[src/rtl/mux_4x1_rr_arbiter_if.sv]
// Request/grant/select bundle between four requesters and the round-robin mux arbiter.
// The master side drives requests; the slave (arbiter) side drives the grant and select.
interface mux_4x1_rr_arbiter_if;
  logic [3:0] req;
  logic [3:0] grant;
  logic       sl_0;
  logic       sl_1;
  logic       busy;

  modport master (output req, input grant, sl_0, sl_1, busy);
  modport slave  (input req, output grant, sl_0, sl_1, busy);
endinterface

[src/rtl/mux_4x1_rr_arbiter.sv]
// Round-robin arbiter sharing one 4:1 mux between four requesters, with a hold limit
// that forces a handover when an owner keeps the mux while others are waiting.
//
//   state | meaning
//   IDLE  | no grant; select lines hold the last owner index
//   OWNED | one requester holds the mux; hcnt counts its hold cycles
module mux_4x1_rr_arbiter #(
  parameter int unsigned MAX_HOLD = 8
) (
  input  logic                  clk,
  input  logic                  rst_n,
  mux_4x1_rr_arbiter_if.slave   bus
);

  typedef enum logic {IDLE, OWNED} state_t;

  localparam bit         PREEMPT_EN = (MAX_HOLD != 0);
  localparam logic [7:0] HOLD_LAST  = (MAX_HOLD == 0) ? 8'd0 : 8'(MAX_HOLD - 1);

  state_t     state_q, state_d;
  logic [1:0] owner_q, owner_d;
  logic [1:0] ptr_q,   ptr_d;
  logic [7:0] hcnt_q,  hcnt_d;
  logic [3:0] grant_q, grant_d;
  logic [1:0] sel_q,   sel_d;
  logic       busy_q,  busy_d;

  logic [3:0] owner_oh;
  logic [3:0] others_req;
  logic [1:0] win_idle;
  logic [1:0] win_next;

  // First set bit of r, searching upward from p with wrap.
  function automatic logic [1:0] rr_pick(input logic [3:0] r, input logic [1:0] p);
    logic [1:0] idx;
    rr_pick = p;
    for (int k = 3; k >= 0; k--) begin
      idx = p + 2'(k);
      if (r[idx]) rr_pick = idx;
    end
  endfunction

  assign owner_oh   = 4'b0001 << owner_q;
  assign others_req = bus.req & ~owner_oh;
  assign win_idle   = rr_pick(bus.req, ptr_q);
  // On release req[owner] is already low, so one search over the others serves both handovers.
  assign win_next   = rr_pick(others_req, owner_q + 2'd1);

  always_comb begin
    state_d = state_q;
    owner_d = owner_q;
    ptr_d   = ptr_q;
    hcnt_d  = hcnt_q;
    grant_d = grant_q;
    sel_d   = sel_q;
    case (state_q)
      IDLE: begin
        if (|bus.req) begin
          owner_d = win_idle;
          grant_d = 4'b0001 << win_idle;
          sel_d   = win_idle;
          hcnt_d  = 8'd0;
          state_d = OWNED;
        end
      end
      OWNED: begin
        if (!bus.req[owner_q]) begin
          ptr_d = owner_q + 2'd1;
          if (|others_req) begin
            owner_d = win_next;
            grant_d = 4'b0001 << win_next;
            sel_d   = win_next;
            hcnt_d  = 8'd0;
          end else begin
            grant_d = 4'b0000;
            state_d = IDLE;
          end
        end else if (PREEMPT_EN && (hcnt_q == HOLD_LAST) && (|others_req)) begin
          ptr_d   = owner_q + 2'd1;
          owner_d = win_next;
          grant_d = 4'b0001 << win_next;
          sel_d   = win_next;
          hcnt_d  = 8'd0;
        end else if (hcnt_q != 8'hFF) begin
          hcnt_d = hcnt_q + 8'd1;
        end
      end
      default: begin
        grant_d = 4'b0000;
        state_d = IDLE;
      end
    endcase
    busy_d = |grant_d;
  end

  always_ff @(posedge clk or negedge rst_n) begin
    if (!rst_n) begin
      state_q <= IDLE;
      owner_q <= 2'd0;
      ptr_q   <= 2'd0;
      hcnt_q  <= 8'd0;
      grant_q <= 4'b0000;
      sel_q   <= 2'd0;
      busy_q  <= 1'b0;
    end else begin
      state_q <= state_d;
      owner_q <= owner_d;
      ptr_q   <= ptr_d;
      hcnt_q  <= hcnt_d;
      grant_q <= grant_d;
      sel_q   <= sel_d;
      busy_q  <= busy_d;
    end
  end

  assign bus.grant = grant_q;
  assign bus.sl_0  = sel_q[0];
  assign bus.sl_1  = sel_q[1];
  assign bus.busy  = busy_q;

endmodule
[src/flat_wrapper.sv]
// flat-port wrapper written by rule: the top's interface ports become plain ports
module mux_4x1_rr_arbiter_flat 
#(
  parameter int unsigned MAX_HOLD = 8
)
  (clk, rst_n, bus_req, bus_grant, bus_sl_0, bus_sl_1, bus_busy);
  mux_4x1_rr_arbiter_if bus_i ();
  input  logic clk;
  input  logic rst_n;
  input wire logic [$bits(bus_i.req)-1:0] bus_req;
  output wire logic [$bits(bus_i.grant)-1:0] bus_grant;
  output wire logic [$bits(bus_i.sl_0)-1:0] bus_sl_0;
  output wire logic [$bits(bus_i.sl_1)-1:0] bus_sl_1;
  output wire logic [$bits(bus_i.busy)-1:0] bus_busy;
  assign bus_i.req = bus_req;
  assign bus_grant = bus_i.grant;
  assign bus_sl_0 = bus_i.sl_0;
  assign bus_sl_1 = bus_i.sl_1;
  assign bus_busy = bus_i.busy;
  mux_4x1_rr_arbiter #(.MAX_HOLD(MAX_HOLD)) u_core (.clk(clk), .rst_n(rst_n), .bus(bus_i));
endmodule
[config.mk]
export PLATFORM = asap7
export DESIGN_NAME = mux_4x1_rr_arbiter_flat
export DESIGN_NICKNAME = d
export VERILOG_FILES = /design/src/rtl/mux_4x1_rr_arbiter_if.sv /design/src/rtl/mux_4x1_rr_arbiter.sv /design/src/flat_wrapper.sv
export SDC_FILE = /design/constraint.sdc
export NUM_CORES = 1
export LEC_CHECK = 0
export ABC_AREA = 1
export BUFFER_PORTS_ARGS = -buffer_cell BUFx2_ASAP7_75t_R
export CORE_MARGIN = 1.5
export CORE_UTILIZATION = 41
export CORNER = TC
export CTS_BUF_LIST = BUFx4_ASAP7_75t_R BUFx8_ASAP7_75t_R BUFx16f_ASAP7_75t_R
export CTS_CLUSTER_SIZE = 25
export DETAILED_ROUTE_END_ITERATION = 8
export GPL_TIMING_DRIVEN = 0
export PLACE_DENSITY = 0.6
export RECOVER_POWER = 50
export SETUP_SLACK_MARGIN = 30.0
export SYNTH_ARGS = -nofsm -noshare
export SYNTH_HDL_FRONTEND = slang
export SYNTH_SLANG_ARGS = --single-unit
[constraint.sdc]
# times in ps, capacitances in fF
create_clock -name clk -period 450 [get_ports clk]
set_input_delay 90 -clock clk [delete_from_list [all_inputs] [get_ports clk]]
set_output_delay 90 -clock clk [all_outputs]
set_load 1 [all_outputs]
==> Implementation_results.wiki, run 1 <==
{| class="wikitable"
! Metric !! Value
|-
| Outcome || completed
|-
| Total leakage power || 20.70 nW
|-
| Highest fanout seen on the critical path || 8
|-
| PortBufs || 12
|-
| Post-Synthesis Mean Instance Area || 0.1211 sq um
|-
| Core outline area || 63.85 sq um
|-
| Fraction of layout instances using a drive strength above 1 || 0.2269
|-
| WL M4 || 27 microns
|-
| Largest net degree at the start of global routing || 19
|-
| Via count of the first global-routing pass || 1686
|-
| Capturing element type of the critical path || register
|-
| CTS tree || built
|-
| Worst-path cell chain || BUFx12f > INVx8 > NAND2x1 > NAND2x1 > NAND2x1 > NAND2x2 > INVx2 > NAND2x1 > INVx1 > AOI21x1 > OAI21x1 > NAND2x1 > AOI21x1 > NAND3x2
|-
| Number of violations of the max-capacitance limit || 0
|-
| Worst setup path category || reg -> reg
|-
| FMAX || 2693 MHz
|-
| Clock power frac || 0.062
|-
| Worst Max-Slew Pin Slew || 90.17 ps
|-
| Clock H-tree levels || 1
|-
| Worst hold-check slack || 44.26 ps
|-
| Latest clock arrival within the worst-skew pair || 51 ps
|-
| Clock edge transition at the registers on the reported setup and hold paths || 21 ps
|-
| Sequential group share of total power || 0.131
|-
| Post-route worst setup slack || 78.63 ps
|-
| Overall overflow remaining after global route || 0
|-
| Initial DRC Count || 39
|-
| Final setup viols || 0
|-
| Cell area after synthesis || 27.48 sq um
|-
| Switching Power || 0.3152 mW
|-
| Area enclosed by the die boundary || 125.1 sq um
|-
| Area Growth Syn to Fin || 13.58%
|-
| Crit path time final || 371.4 ps
|-
| Clock sink count || 18
|-
| Number of CTS-inserted buffers || 3
|-
| Number of diodes added for antenna fixing || 0
|-
| Endpoint arrival time on the critical path || 405 ps
|-
| Post-detailed-route wirelength per cell || 1.456 microns
|-
| Switching power as a share of total power || 0.5653
|-
| Cts-stage hold buffer count || 0
|-
| Cell with the biggest individual delay on the critical path || DFFASRHQNx1_ASAP7_75t_R
|-
| Total iterations of the first detailed-routing run || 3
|-
| Count of cell types in the netlist || 34
|-
| Worst rel slew slack || 0.7182
|-
| Cell Int Power || 0.2424 mW
|-
| Number of primary I/O pins || 13
|-
| Kind of cell with the highest combined delay on the critical path || simple AND/OR/NAND/NOR gates
|-
| Path type of the worst min-delay path || in -> async
|-
| Clk Tree Root Cell || BUFx4_ASAP7_75t_R
|-
| Routed wire length on M3 || 215 microns
|-
| Biggest area consumer among synthesized cells || DFFASRHQNx1_ASAP7_75t_R
|-
| GRT Resource Usage Total || 0.04783
|-
| Half-perimeter wire length after placement || 390.5 microns
|-
| Seq/Total Area, Yosys || 0.2483
|-
| Total routed wire length on the M2 layer || 214 microns
|-
| Number of remaining DRC errors || 0
|-
| Standard-cell row count || 29
|-
| Flops & latches, synth || 18
|-
| Die height || 11.19 microns
|-
| Crit path buf inv count || 4
|-
| Minimum setup slack after placement || 56.65 ps
|-
| Final weighted congestion in routability-driven placement || 0.5197
|-
| # fillers || 383
|-
| Starting utilization of the core area || 0.4305
|-
| Combinational cell fraction of total power || 0.807
|-
| Total power after layout || 0.5576 mW
|-
| Largest vdd supply drop || 3215 uV
|-
| Synthesis warning total || 1
|-
| Fin Setup TNS || 0 ps
|-
| Top cell by count, worst path || NAND2x1_ASAP7_75t_R
|-
| Post-Synthesis Cells || 227
|-
| Final-report hold violation count || 0
|-
| Delay of the slowest critical-path stage || 69 ps
|-
| Maximum buffer depth of the clock tree || 2
|-
| Final wirelength || 463 microns
|-
| Pwr dens || 17860 nW/um^2
|-
| Layout Nets || 267
|-
| First-pass GRT wire length || 782 microns
|-
| Total vias in the final route || 1819
|-
| Kind of launch point of the worst setup path || register
|-
| Clock Skew || 2.958 ps
|-
| Largest cells by area after synthesis || DFFASRHQNx1_ASAP7_75t_R, OAI21x1_ASAP7_75t_R, NAND2x1_ASAP7_75t_R
|-
| Pins Over Slew Limit || 0
|-
| DIE WIDTH || 11.19 microns
|-
| Vias per std cell || 5.720
|-
| Number of antenna-violating nets in the routed design || 0
|-
| Unrepaired setup endpoints after global routing || no
|-
| Part of the cycle the worst path needs || 0.8253
|-
| Area share of the largest cell type after synthesis || 0.2483
|-
| Setup repair bufs after CTS || 0
|-
| Worst Path Required || 484 ps
|-
| Post-CTS resize count || 0
|}
## cells by family (layout without fill, tap and decap cells)
kind of cell           Yosys count  after routing  synth area share
AND/OR/NAND/NOR                 93             93            0.3512
AO/OA/AOI/OAI                   63             63            0.2605
other                            1             18          0.001592
flip-flops                      18             18            0.2483
XOR/XNOR                         6              6           0.03501
buffers and inverters           46             62            0.1034
## flip-flops by register name (all words and copies together), names as in the netlist
register	count
u_core.bus.busy	1
u_core.bus.grant	4
u_core.hcnt_q	8
u_core.owner_q	2
u_core.ptr_q	2
u_core.state_q	1
## layout make-up
class,count,area (sq um),area share
clock buffer,4,0.4811,0.01541
timing repair buffer,12,0.8748,0.02802
tie,18,0.7873,0.02522
inverter,40,1.925,0.06165
sequential,18,6.823,0.2186
multi-input combinational,162,17.71,0.5675
tap,58,1.691,0.05418
buffer,6,0.9185,0.02943
## cell usage in the layout (no fill, tap or decap), drive strengths merged
cell       netlist  layout
INV             40      40
NAND2           39      39
NOR2            31      31
OAI21           23      23
AOI21           22      22
BUF              6      22
DFFASRHQN       18      18
TIEHI            1      18
AO21             9       9
AND2             8       8
NOR3             7       7
XOR2             5       5
AND3             3       3
AO32             3       3
OA21             3       3
NAND3            2       2
XNOR2            1       1
OR2              1       1
AND4             1       1
AOI211           1       1
OR3              1       1
OAI22            1       1
OA211            1       1
## stage by stage
step / area, sq um / cells / util
final: 31.22 / 318 / 0.4889
after global routing: 31.22 / 318 / 0.4889
after CTS: 31.27 / 318 / 0.4898
after detailed placement: 30.79 / 314 / 0.4823
after global placement: 30.79 / 314 / 0.4823
after floorplan: 28.23 / 244 / -
## synthesized netlist by cell type
| master | number |
|---|---|
| TIEHIx1_ASAP7_75t_R | 1 |
| XNOR2x2_ASAP7_75t_R | 1 |
| INVx3_ASAP7_75t_R | 1 |
| BUFx2_ASAP7_75t_R | 2 |
| AOI211x1_ASAP7_75t_R | 1 |
| BUFx4_ASAP7_75t_R | 1 |
| AO21x1_ASAP7_75t_R | 7 |
| NAND3x1_ASAP7_75t_R | 1 |
| OAI22x1_ASAP7_75t_R | 1 |
| OR3x1_ASAP7_75t_R | 1 |
| INVx1_ASAP7_75t_R | 35 |
| INVx2_ASAP7_75t_R | 3 |
| NOR2x2_ASAP7_75t_R | 1 |
| OR2x2_ASAP7_75t_R | 1 |
| NAND2x1_ASAP7_75t_R | 30 |
| AND3x1_ASAP7_75t_R | 3 |
| NOR3x1_ASAP7_75t_R | 6 |
| INVx8_ASAP7_75t_R | 1 |
| NAND2x2_ASAP7_75t_R | 9 |
| NOR3x2_ASAP7_75t_R | 1 |
| OA21x2_ASAP7_75t_R | 3 |
| AOI21x1_ASAP7_75t_R | 22 |
| AO21x2_ASAP7_75t_R | 2 |
| AND2x2_ASAP7_75t_R | 8 |
| BUFx6f_ASAP7_75t_R | 1 |
| BUFx12f_ASAP7_75t_R | 2 |
| NOR2x1_ASAP7_75t_R | 30 |
| OAI21x1_ASAP7_75t_R | 23 |
| XOR2x2_ASAP7_75t_R | 5 |
| AO32x1_ASAP7_75t_R | 3 |
| OA211x2_ASAP7_75t_R | 1 |
| AND4x1_ASAP7_75t_R | 1 |
| DFFASRHQNx1_ASAP7_75t_R | 18 |
| NAND3x2_ASAP7_75t_R | 1 |
## power groups by stage
| stage | registers [mW] | logic (mW) | clock network, mW |
|---|---|---|---|
| floorplan | 0.0736 | 0.409 | 0 |
| global placement | 0.0743 | 0.454 | 0 |
| detailed placement | 0.0744 | 0.456 | 0 |
| CTS | 0.0732 | 0.458 | 0.0352 |
| global route | 0.0742 | 0.477 | 0.0368 |
| finish | 0.0731 | 0.450 | 0.0343 |
## worst register-to-register path, delay by kind of cell, from the launching register on
family                 cells  stage delay, ps
and+or+nand+nor            7             136
buffers and inverters      4              86
DFF                        1              69
AOI/OAI and AO/OA          3              63
## per-layer routing
layer / track usage / share of wire
M7: 0 / 0
M6: 0 / 0
M5: 0.008667 / 0.011
M4: 0.01065 / 0.058
M3: 0.08976 / 0.46
M2: 0.1224 / 0.46
## final timing paths
path | startpoint | endpoint | slack (ps) | cells past startpoint
max in group asynchronous | rst_n | u_core.hcnt_q[1] | 386 | 1
min reg2reg | u_core.hcnt_q[2] | u_core.hcnt_q[2] | 57 | 1
min in group clk | u_core.hcnt_q[2] | u_core.hcnt_q[2] | 57 | 1
max | u_core.owner_q[0] | u_core.bus.busy | 79 | 14
min | rst_n | u_core.state_q | 44 | 1
max reg2reg | u_core.owner_q[0] | u_core.bus.busy | 79 | 14
Note: power is estimated with default switching activity, not from simulation.
==> run 2: changes to the inputs <==
==> constraint.sdc (replaced) <==
# times in ps, capacitances in fF
create_clock -name clk -period 375 [get_ports clk]
set_input_delay 75 -clock clk [delete_from_list [all_inputs] [get_ports clk]]
set_output_delay 75 -clock clk [all_outputs]
set_load 1 [all_outputs]
==> Implementation_results.wiki, run 2 (synthesis results as in run 1) <==
{| class="wikitable"
! Metric !! Value
|-
| Clk Tree Root Cell || BUFx4_ASAP7_75t_R
|-
| Core outline area || 63.85 sq um (unchanged)
|-
| Total iterations of the first detailed-routing run || 3 (unchanged)
|-
| Standard-cell row count || 29 (unchanged)
|-
| Switching Power || 0.3889 mW (+23%)
|-
| Highest fanout seen on the critical path || 7 (-1)
|-
| Minimum setup slack after placement || -3.349 ps (-60.00 ps)
|-
| First-pass GRT wire length || 786 microns (+0.51%)
|-
| Largest net degree at the start of global routing || 19 (unchanged)
|-
| Clock sink count || 18 (unchanged)
|-
| Area Growth Syn to Fin || 18.62%
|-
| Total vias in the final route || 1899 (+4.4%)
|-
| Latest clock arrival within the worst-skew pair || 52 ps (about the same)
|-
| Sequential group share of total power || 0.122 (-0.009)
|-
| Part of the cycle the worst path needs || 0.8961 (+0.07086)
|-
| Post-detailed-route wirelength per cell || 1.444 microns (-0.81%)
|-
| Area enclosed by the die boundary || 125.1 sq um (unchanged)
|-
| Path type of the worst min-delay path || in -> async
|-
| Final-report hold violation count || 0 (unchanged)
|-
| Combinational cell fraction of total power || 0.820 (+0.013)
|-
| Endpoint arrival time on the critical path || 371 ps (-35 ps)
|-
| Largest Register || u_core.hcnt_q
|-
| Total leakage power || 22.90 nW (+11%)
|-
| # fillers || 382 (-0.26%)
|-
| Fraction of layout instances using a drive strength above 1 || 0.2784 (+0.05147)
|-
| Routed wire length on M3 || 225 microns (+4.7%)
|-
| Clock edge transition at the registers on the reported setup and hold paths || 21 ps (about the same)
|-
| Kind of cell with the highest combined delay on the critical path || simple AND/OR/NAND/NOR gates
|-
| Overall overflow remaining after global route || 0 (unchanged)
|-
| Outcome || completed
|-
| Vias per std cell || 5.737 (+0.30%)
|-
| Via count of the first global-routing pass || 1702 (+0.95%)
|-
| Clock H-tree levels || 1 (unchanged)
|-
| Number of diodes added for antenna fixing || 0 (unchanged)
|-
| Worst hold-check slack || 28.96 ps (-15.30 ps)
|-
| Crit path buf inv count || 2 (-2)
|-
| Half-perimeter wire length after placement || 390.5 microns (unchanged)
|-
| Final weighted congestion in routability-driven placement || 0.5197 (unchanged)
|-
| WL M4 || 28 microns (+3.7%)
|-
| Unrepaired setup endpoints after global routing || yes
|-
| Layout Nets || 280 (+4.9%)
|-
| Number of primary I/O pins || 13 (unchanged)
|-
| Flop-to-flop setup slack || 39 ps (-40 ps)
|-
| DIE WIDTH || 11.19 microns (unchanged)
|-
| Pins Over Slew Limit || 0 (unchanged)
|-
| Clock power frac || 0.058 (-0.004)
|-
| FMAX || 2976 MHz (+11%)
|-
| Worst-path cell chain || BUFx12 > INVx11 > NAND2x2 > AOI21x1 > NOR3x2 > OAI21x1 > OAI21x1 > NOR2x1 > NOR2x1 > NAND2x2 > NOR2x2 > NAND3x2
|-
| Total routed wire length on the M2 layer || 218 microns (+1.9%)
|-
| Cell Int Power || 0.3220 mW (+33%)
|-
| Initial DRC Count || 39 (unchanged)
|-
| Worst Path Required || 410 ps (-74 ps)
|-
| Switching power as a share of total power || 0.5470 (-0.01820)
|-
| Final setup viols || 0 (unchanged)
|-
| Max reg flops || 8 (unchanged)
|-
| GRT Resource Usage Total || 0.04806 (+0.0002262)
|-
| Kind of launch point of the worst setup path || register
|-
| Cts-stage hold buffer count || 0 (unchanged)
|-
| Crit path time final || 336.0 ps (-35.32 ps)
|-
| PortBufs || 12 (unchanged)
|-
| Reg2reg path depth || 12 (-2)
|-
| Clock Skew || 2.985 ps (+0.02626 ps)
|-
| Number of CTS-inserted buffers || 3 (unchanged)
|-
| Number of antenna-violating nets in the routed design || 0 (unchanged)
|-
| Pwr dens || 21810 nW/um^2 (+22%)
|-
| Number of violations of the max-capacitance limit || 0 (unchanged)
|-
| Number of remaining DRC errors || 0 (unchanged)
|-
| Capturing element type of the critical path || register
|-
| Post-route worst setup slack || 38.95 ps (-39.68 ps)
|-
| Worst reg2reg startpoint || u_core.owner_q[0]
|-
| Highest-count cells in the layout ignoring fill and taps || INVx1_ASAP7_75t_R, NOR2x1_ASAP7_75t_R, NAND2x1_ASAP7_75t_R
|-
| Starting utilization of the core area || 0.4305 (unchanged)
|-
| Final wirelength || 478 microns (+3.2%)
|-
| Worst flop-to-flop path endpoint || u_core.bus.busy
|-
| Delay of the slowest critical-path stage || 62 ps (-7 ps)
|-
| Maximum buffer depth of the clock tree || 2 (unchanged)
|-
| CTS tree || built
|-
| Commonest non-fill, non-tap cell in the layout || INVx1_ASAP7_75t_R
|-
| Worst Max-Slew Pin Slew || 79.39 ps (-10.78 ps)
|-
| Die height || 11.19 microns (unchanged)
|-
| Largest vdd supply drop || 4451 uV (+38%)
|-
| Worst setup path category || reg -> reg
|-
| Cell with the biggest individual delay on the critical path || DFFASRHQNx1_ASAP7_75t_R
|-
| Worst rel slew slack || 0.7519 (+0.03368)
|}
-- run 2: cell count changes in the layout (fill, tap and decap cells not counted), sizes merged --
cell  change
BUF      +13
-- run 2: through the flow --
stage | total power, mW | TNS (ps) | instances | utilization | area (sq um)
2_1_floorplan | 0.5795 | 0 | 244 | - | 28.23
3_3_place_gp | 0.6341 | -2.652 | 314 | 0.4823 | 30.79
3_5_place_dp | 0.6370 | -3.349 | 314 | 0.4823 | 30.79
4_1_cts | 0.6843 | 0 | 320 | 0.4928 | 31.46
5_1_grt | 0.7479 | 0 | 331 | 0.5106 | 32.60
6_report | 0.7109 | 0 | 331 | 0.5106 | 32.60
-- run 2: worst register-to-register path: stages, from the launching register on --
cell and delay (ps):
DFFASRHQNx1_ASAP7_75t_R 62, BUFx12_ASAP7_75t_R 34, INVx11_ASAP7_75t_R 13, NAND2x2_ASAP7_75t_R 10, AOI21x1_ASAP7_75t_R 27, NOR3x2_ASAP7_75t_R 33, OAI21x1_ASAP7_75t_R 37, OAI21x1_ASAP7_75t_R 21
NOR2x1_ASAP7_75t_R 15, NOR2x1_ASAP7_75t_R 16, NAND2x2_ASAP7_75t_R 19, NOR2x2_ASAP7_75t_R 16, NAND3x2_ASAP7_75t_R 17
-- run 2: worst max path at each step --
stage | to | from | slack [ps] | cells after the start
after floorplan | u_core.hcnt_q[6] | u_core.owner_q[0] | 33 | 11
after global placement | u_core.hcnt_q[6] | bus_req[0] | -3 | 11
after detailed placement | u_core.hcnt_q[6] | bus_req[0] | -3 | 11
after CTS | u_core.bus.busy | u_core.owner_q[0] | 31 | 14
after global routing | u_core.hcnt_q[6] | u_core.owner_q[0] | 27 | 12
final | u_core.bus.busy | u_core.owner_q[0] | 39 | 12
-- run 2: area by class of cell --
cell class / instances / area, sq um / share of cell area
multi-input combinational: 162 / 17.83 / 0.5470
sequential: 18 / 6.823 / 0.2093
timing repair buffer: 25 / 2.070 / 0.06351
inverter: 40 / 2.012 / 0.06172
tap: 58 / 1.691 / 0.05188
buffer: 6 / 0.9040 / 0.02773
tie: 18 / 0.7873 / 0.02415
clock buffer: 4 / 0.4811 / 0.01476
-- run 2: layer usage --
metal | up-vias | share of wire | GRT usage
M1 | 792 | - | -
M2 | 1040 | 0.46 | 0.1227
M5 | 0 | 0.010 | 0.008667
M4 | 7 | 0.059 | 0.01065
M6 | 0 | 0 | 0
M7 | - | 0 | 0
M3 | 60 | 0.47 | 0.09050
-- run 2: power groups by stage --
stage                     Sequential [mW]  Clock (mW)  Combinational, mW
after floorplan                    0.0883           0              0.491
after global placement             0.0891           0              0.545
after detailed placement           0.0893           0              0.548
after CTS                          0.0878      0.0422              0.554
after global routing               0.0884      0.0441              0.615
final                              0.0870      0.0413              0.583
-- run 2: what timing repair did --
action	4_1_cts	5_1_grt
setup buffers	2	11
hold endpoints to repair	0	0
resized for setup	1	6
endpoints found under the setup margin	8	5
pin swaps	3	18
==> run 3: changes to the inputs <==
--- a/config.mk
+++ b/config.mk
@@ -6,7 +6,7 @@
 export NUM_CORES = 1
 export LEC_CHECK = 0
 export ABC_AREA = 1
-export BUFFER_PORTS_ARGS = -buffer_cell BUFx2_ASAP7_75t_R
+export BUFFER_PORTS_ARGS = -buffer_cell BUFx3_ASAP7_75t_R
 export CORE_MARGIN = 1.5
 export CORE_UTILIZATION = 41
 export CORNER = TC
@@ -16,6 +16,7 @@
 export GPL_TIMING_DRIVEN = 0
 export PLACE_DENSITY = 0.6
 export RECOVER_POWER = 50
+export REMOVE_ABC_BUFFERS = 1
 export SETUP_SLACK_MARGIN = 30.0
 export SYNTH_ARGS = -nofsm -noshare
 export SYNTH_HDL_FRONTEND = slang
==> Implementation_results.wiki, run 3 (synthesis results as in run 1) <==
{| class="wikitable"
! Metric !! Value
|-
| DIE WIDTH || 11.19 microns (unchanged)
|-
| Path type of the worst min-delay path || in -> async
|-
| Total iterations of the first detailed-routing run || 2 (-1)
|-
| Multi-input combinational cell area || 17.77 sq um (-0.33%)
|-
| Final weighted congestion in routability-driven placement || 0.5390 (+3.7%)
|-
| Kind of launch point of the worst setup path || register
|-
| Clk Tree Root Cell || BUFx4_ASAP7_75t_R
|-
| Standard-cell row count || 29 (unchanged)
|-
| Final wirelength || 477 microns (-0.21%)
|-
| Total leakage power || 23.65 nW (+3.3%)
|-
| Worst Max-Slew Pin Slew || 78.46 ps (-0.9361 ps)
|-
| Number of violations of the max-capacitance limit || 0 (unchanged)
|-
| Clock edge transition at the registers on the reported setup and hold paths || 21 ps (about the same)
|-
| FMAX || 2903 MHz (-2.4%)
|-
| Worst Path Required || 409 ps (about the same)
|-
| Endpoint arrival time on the critical path || 378 ps (+8 ps)
|-
| Via count of the first global-routing pass || 1762 (+3.5%)
|-
| Capturing element type of the critical path || register
|-
| Overall overflow remaining after global route || 0 (unchanged)
|-
| Maximum buffer depth of the clock tree || 2 (unchanged)
|-
| Number of CTS-inserted buffers || 3 (unchanged)
|-
| Number of diodes added for antenna fixing || 0 (unchanged)
|-
| Worst hold-check slack || 28.51 ps (-0.4538 ps)
|-
| Part of the cycle the worst path needs || 0.9185 (+0.02241)
|-
| Minimum setup slack after placement || -59.17 ps (-55.82 ps)
|-
| Number of antenna-violating nets in the routed design || 0 (unchanged)
|-
| Pins Over Slew Limit || 0 (unchanged)
|-
| Largest vdd supply drop || 4394 uV (-1.3%)
|-
| Highest fanout seen on the critical path || 8 (+1)
|-
| Worst setup path category || reg -> reg
|-
| Final setup viols || 0 (unchanged)
|-
| Number of remaining DRC errors || 0 (unchanged)
|-
| Vias per std cell || 5.745 (+0.13%)
|-
| Outcome || completed
|-
| GRT Resource Usage Total || 0.04827 (+0.0002125)
|-
| Latest clock arrival within the worst-skew pair || 52 ps (about the same)
|-
| Number of primary I/O pins || 13 (unchanged)
|-
| Footprint of the flip-flops and latches || 6.823 sq um (unchanged)
|-
| Half-perimeter wire length after placement || 377.3 microns (-3.4%)
|-
| # fillers || 379 (-0.79%)
|-
| Area Growth Syn to Fin || 20.48%
|-
| Pwr dens || 22050 nW/um^2 (+1.1%)
|-
| Max reg flops || 8 (unchanged)
|-
| Cts-stage hold buffer count || 0 (unchanged)
|-
| Die height || 11.19 microns (unchanged)
|-
| Clock sink count || 18 (unchanged)
|-
| Initial DRC Count || 51 (+31%)
|-
| Layout Nets || 286 (+2.1%)
|-
| PortBufs || 12 (unchanged)
|-
| Largest Register || u_core.hcnt_q
|-
| Starting utilization of the core area || 0.4305 (unchanged)
|-
| Commonest non-fill, non-tap cell in the layout || INVx1_ASAP7_75t_R
|-
| Highest-count cells in the layout ignoring fill and taps || INVx1_ASAP7_75t_R, NAND2x1_ASAP7_75t_R, NOR2x1_ASAP7_75t_R
|-
| Crit path time final || 344.4 ps (+8.404 ps)
|-
| Worst rel slew slack || 0.7548 (+0.002925)
|-
| Post-route worst setup slack || 30.55 ps (-8.404 ps)
|-
| Area enclosed by the die boundary || 125.1 sq um (unchanged)
|-
| Clock Skew || 2.413 ps (-0.5716 ps)
|-
| Clock H-tree levels || 1 (unchanged)
|-
| Fraction of layout instances using a drive strength above 1 || 0.2903 (+0.01193)
|-
| Core outline area || 63.85 sq um (unchanged)
|-
| Unrepaired setup endpoints after global routing || yes
|-
| Final-report hold violation count || 0 (unchanged)
|-
| Total vias in the final route || 1936 (+1.9%)
|-
| First-pass GRT wire length || 792 microns (+0.76%)
|-
| CTS tree || built
|-
| Post-detailed-route wirelength per cell || 1.415 microns (-2.0%)
|-
| Largest net degree at the start of global routing || 19 (unchanged)
|}
-- run 3: cell types whose count changed in the layout (fill, tap and decap cells not counted), sizes merged --
| cell | previous run | this run |
|---|---|---|
| BUF | 35 | 41 |
-- run 3: worst paths after layout --
path / to / cells past startpoint / start / slack [ps]
setup / recovery: u_core.bus.busy / 13 / u_core.owner_q[0] / 31
hold / removal: u_core.hcnt_q[4] / 1 / rst_n / 29
setup reg to reg: u_core.bus.busy / 13 / u_core.owner_q[0] / 31
hold reg to reg: u_core.hcnt_q[2] / 1 / u_core.hcnt_q[2] / 57
max in group asynchronous: u_core.owner_q[0] / 1 / rst_n / 326
min in group clk: u_core.hcnt_q[2] / 1 / u_core.hcnt_q[2] / 57
-- run 3: power by group --
part           total [mW]  switching, mW  internal [mW]
Combinational       0.590          0.355          0.236
Sequential         0.0976         0.0216         0.0759
Clock              0.0422         0.0188         0.0234
-- run 3: through the flow --
step	setup TNS, ps	utilization	cell area (sq um)	std cells	power, mW
after floorplan	-143.5	-	27.31	238	0.5542
after global placement	-580.5	0.4707	30.05	308	0.6124
after detailed placement	-598.9	0.4707	30.05	308	0.6155
after CTS	0	0.5070	32.37	328	0.7122
after global routing	0	0.5186	33.11	337	0.7644
final	0	0.5186	33.11	337	0.7301
-- run 3: what timing repair did --
| item | in CTS | in global routing |
|---|---|---|
| setup endpoints to repair | 15 | 8 |
| setup buffers | 16 | 9 |
| resized for setup | 3 | 1 |
| pin swaps | 10 | 11 |
-- run 3: critical path: stages (launching register included) --
cell	delay (ps)
DFFASRHQNx1_ASAP7_75t_R	67
BUFx6f_ASAP7_75t_R	32
BUFx12f_ASAP7_75t_R	21
XOR2x2_ASAP7_75t_R	40
INVx2_ASAP7_75t_R	14
NAND2x1_ASAP7_75t_R	15
NAND2x1_ASAP7_75t_R	17
NOR3x1_ASAP7_75t_R	25
OAI21x1_ASAP7_75t_R	14
NOR2x1_ASAP7_75t_R	16
NOR2x1_ASAP7_75t_R	17
NAND2x2_ASAP7_75t_R	18
NOR2x2_ASAP7_75t_R	15
NAND3x2_ASAP7_75t_R	12
-- run 3: area by class of cell --
type	count	share of cell area
inverters	40	0.05945
flip-flops and latches	18	0.2061
repair buffers	37	0.1083
clock buffers	4	0.01453
multi-input cells	162	0.5368
well taps	58	0.05108
tie cells	18	0.02378
-- run 3: per-layer routing --
metal | track usage | up-vias | wire, microns
M4 | 0.01130 | 6 | 28
M6 | 0 | 0 | 0
M7 | 0 | - | 0
M3 | 0.09594 | 57 | 229
M5 | 0.007667 | 0 | 4
M2 | 0.1176 | 1069 | 214
M1 | - | 804 | -
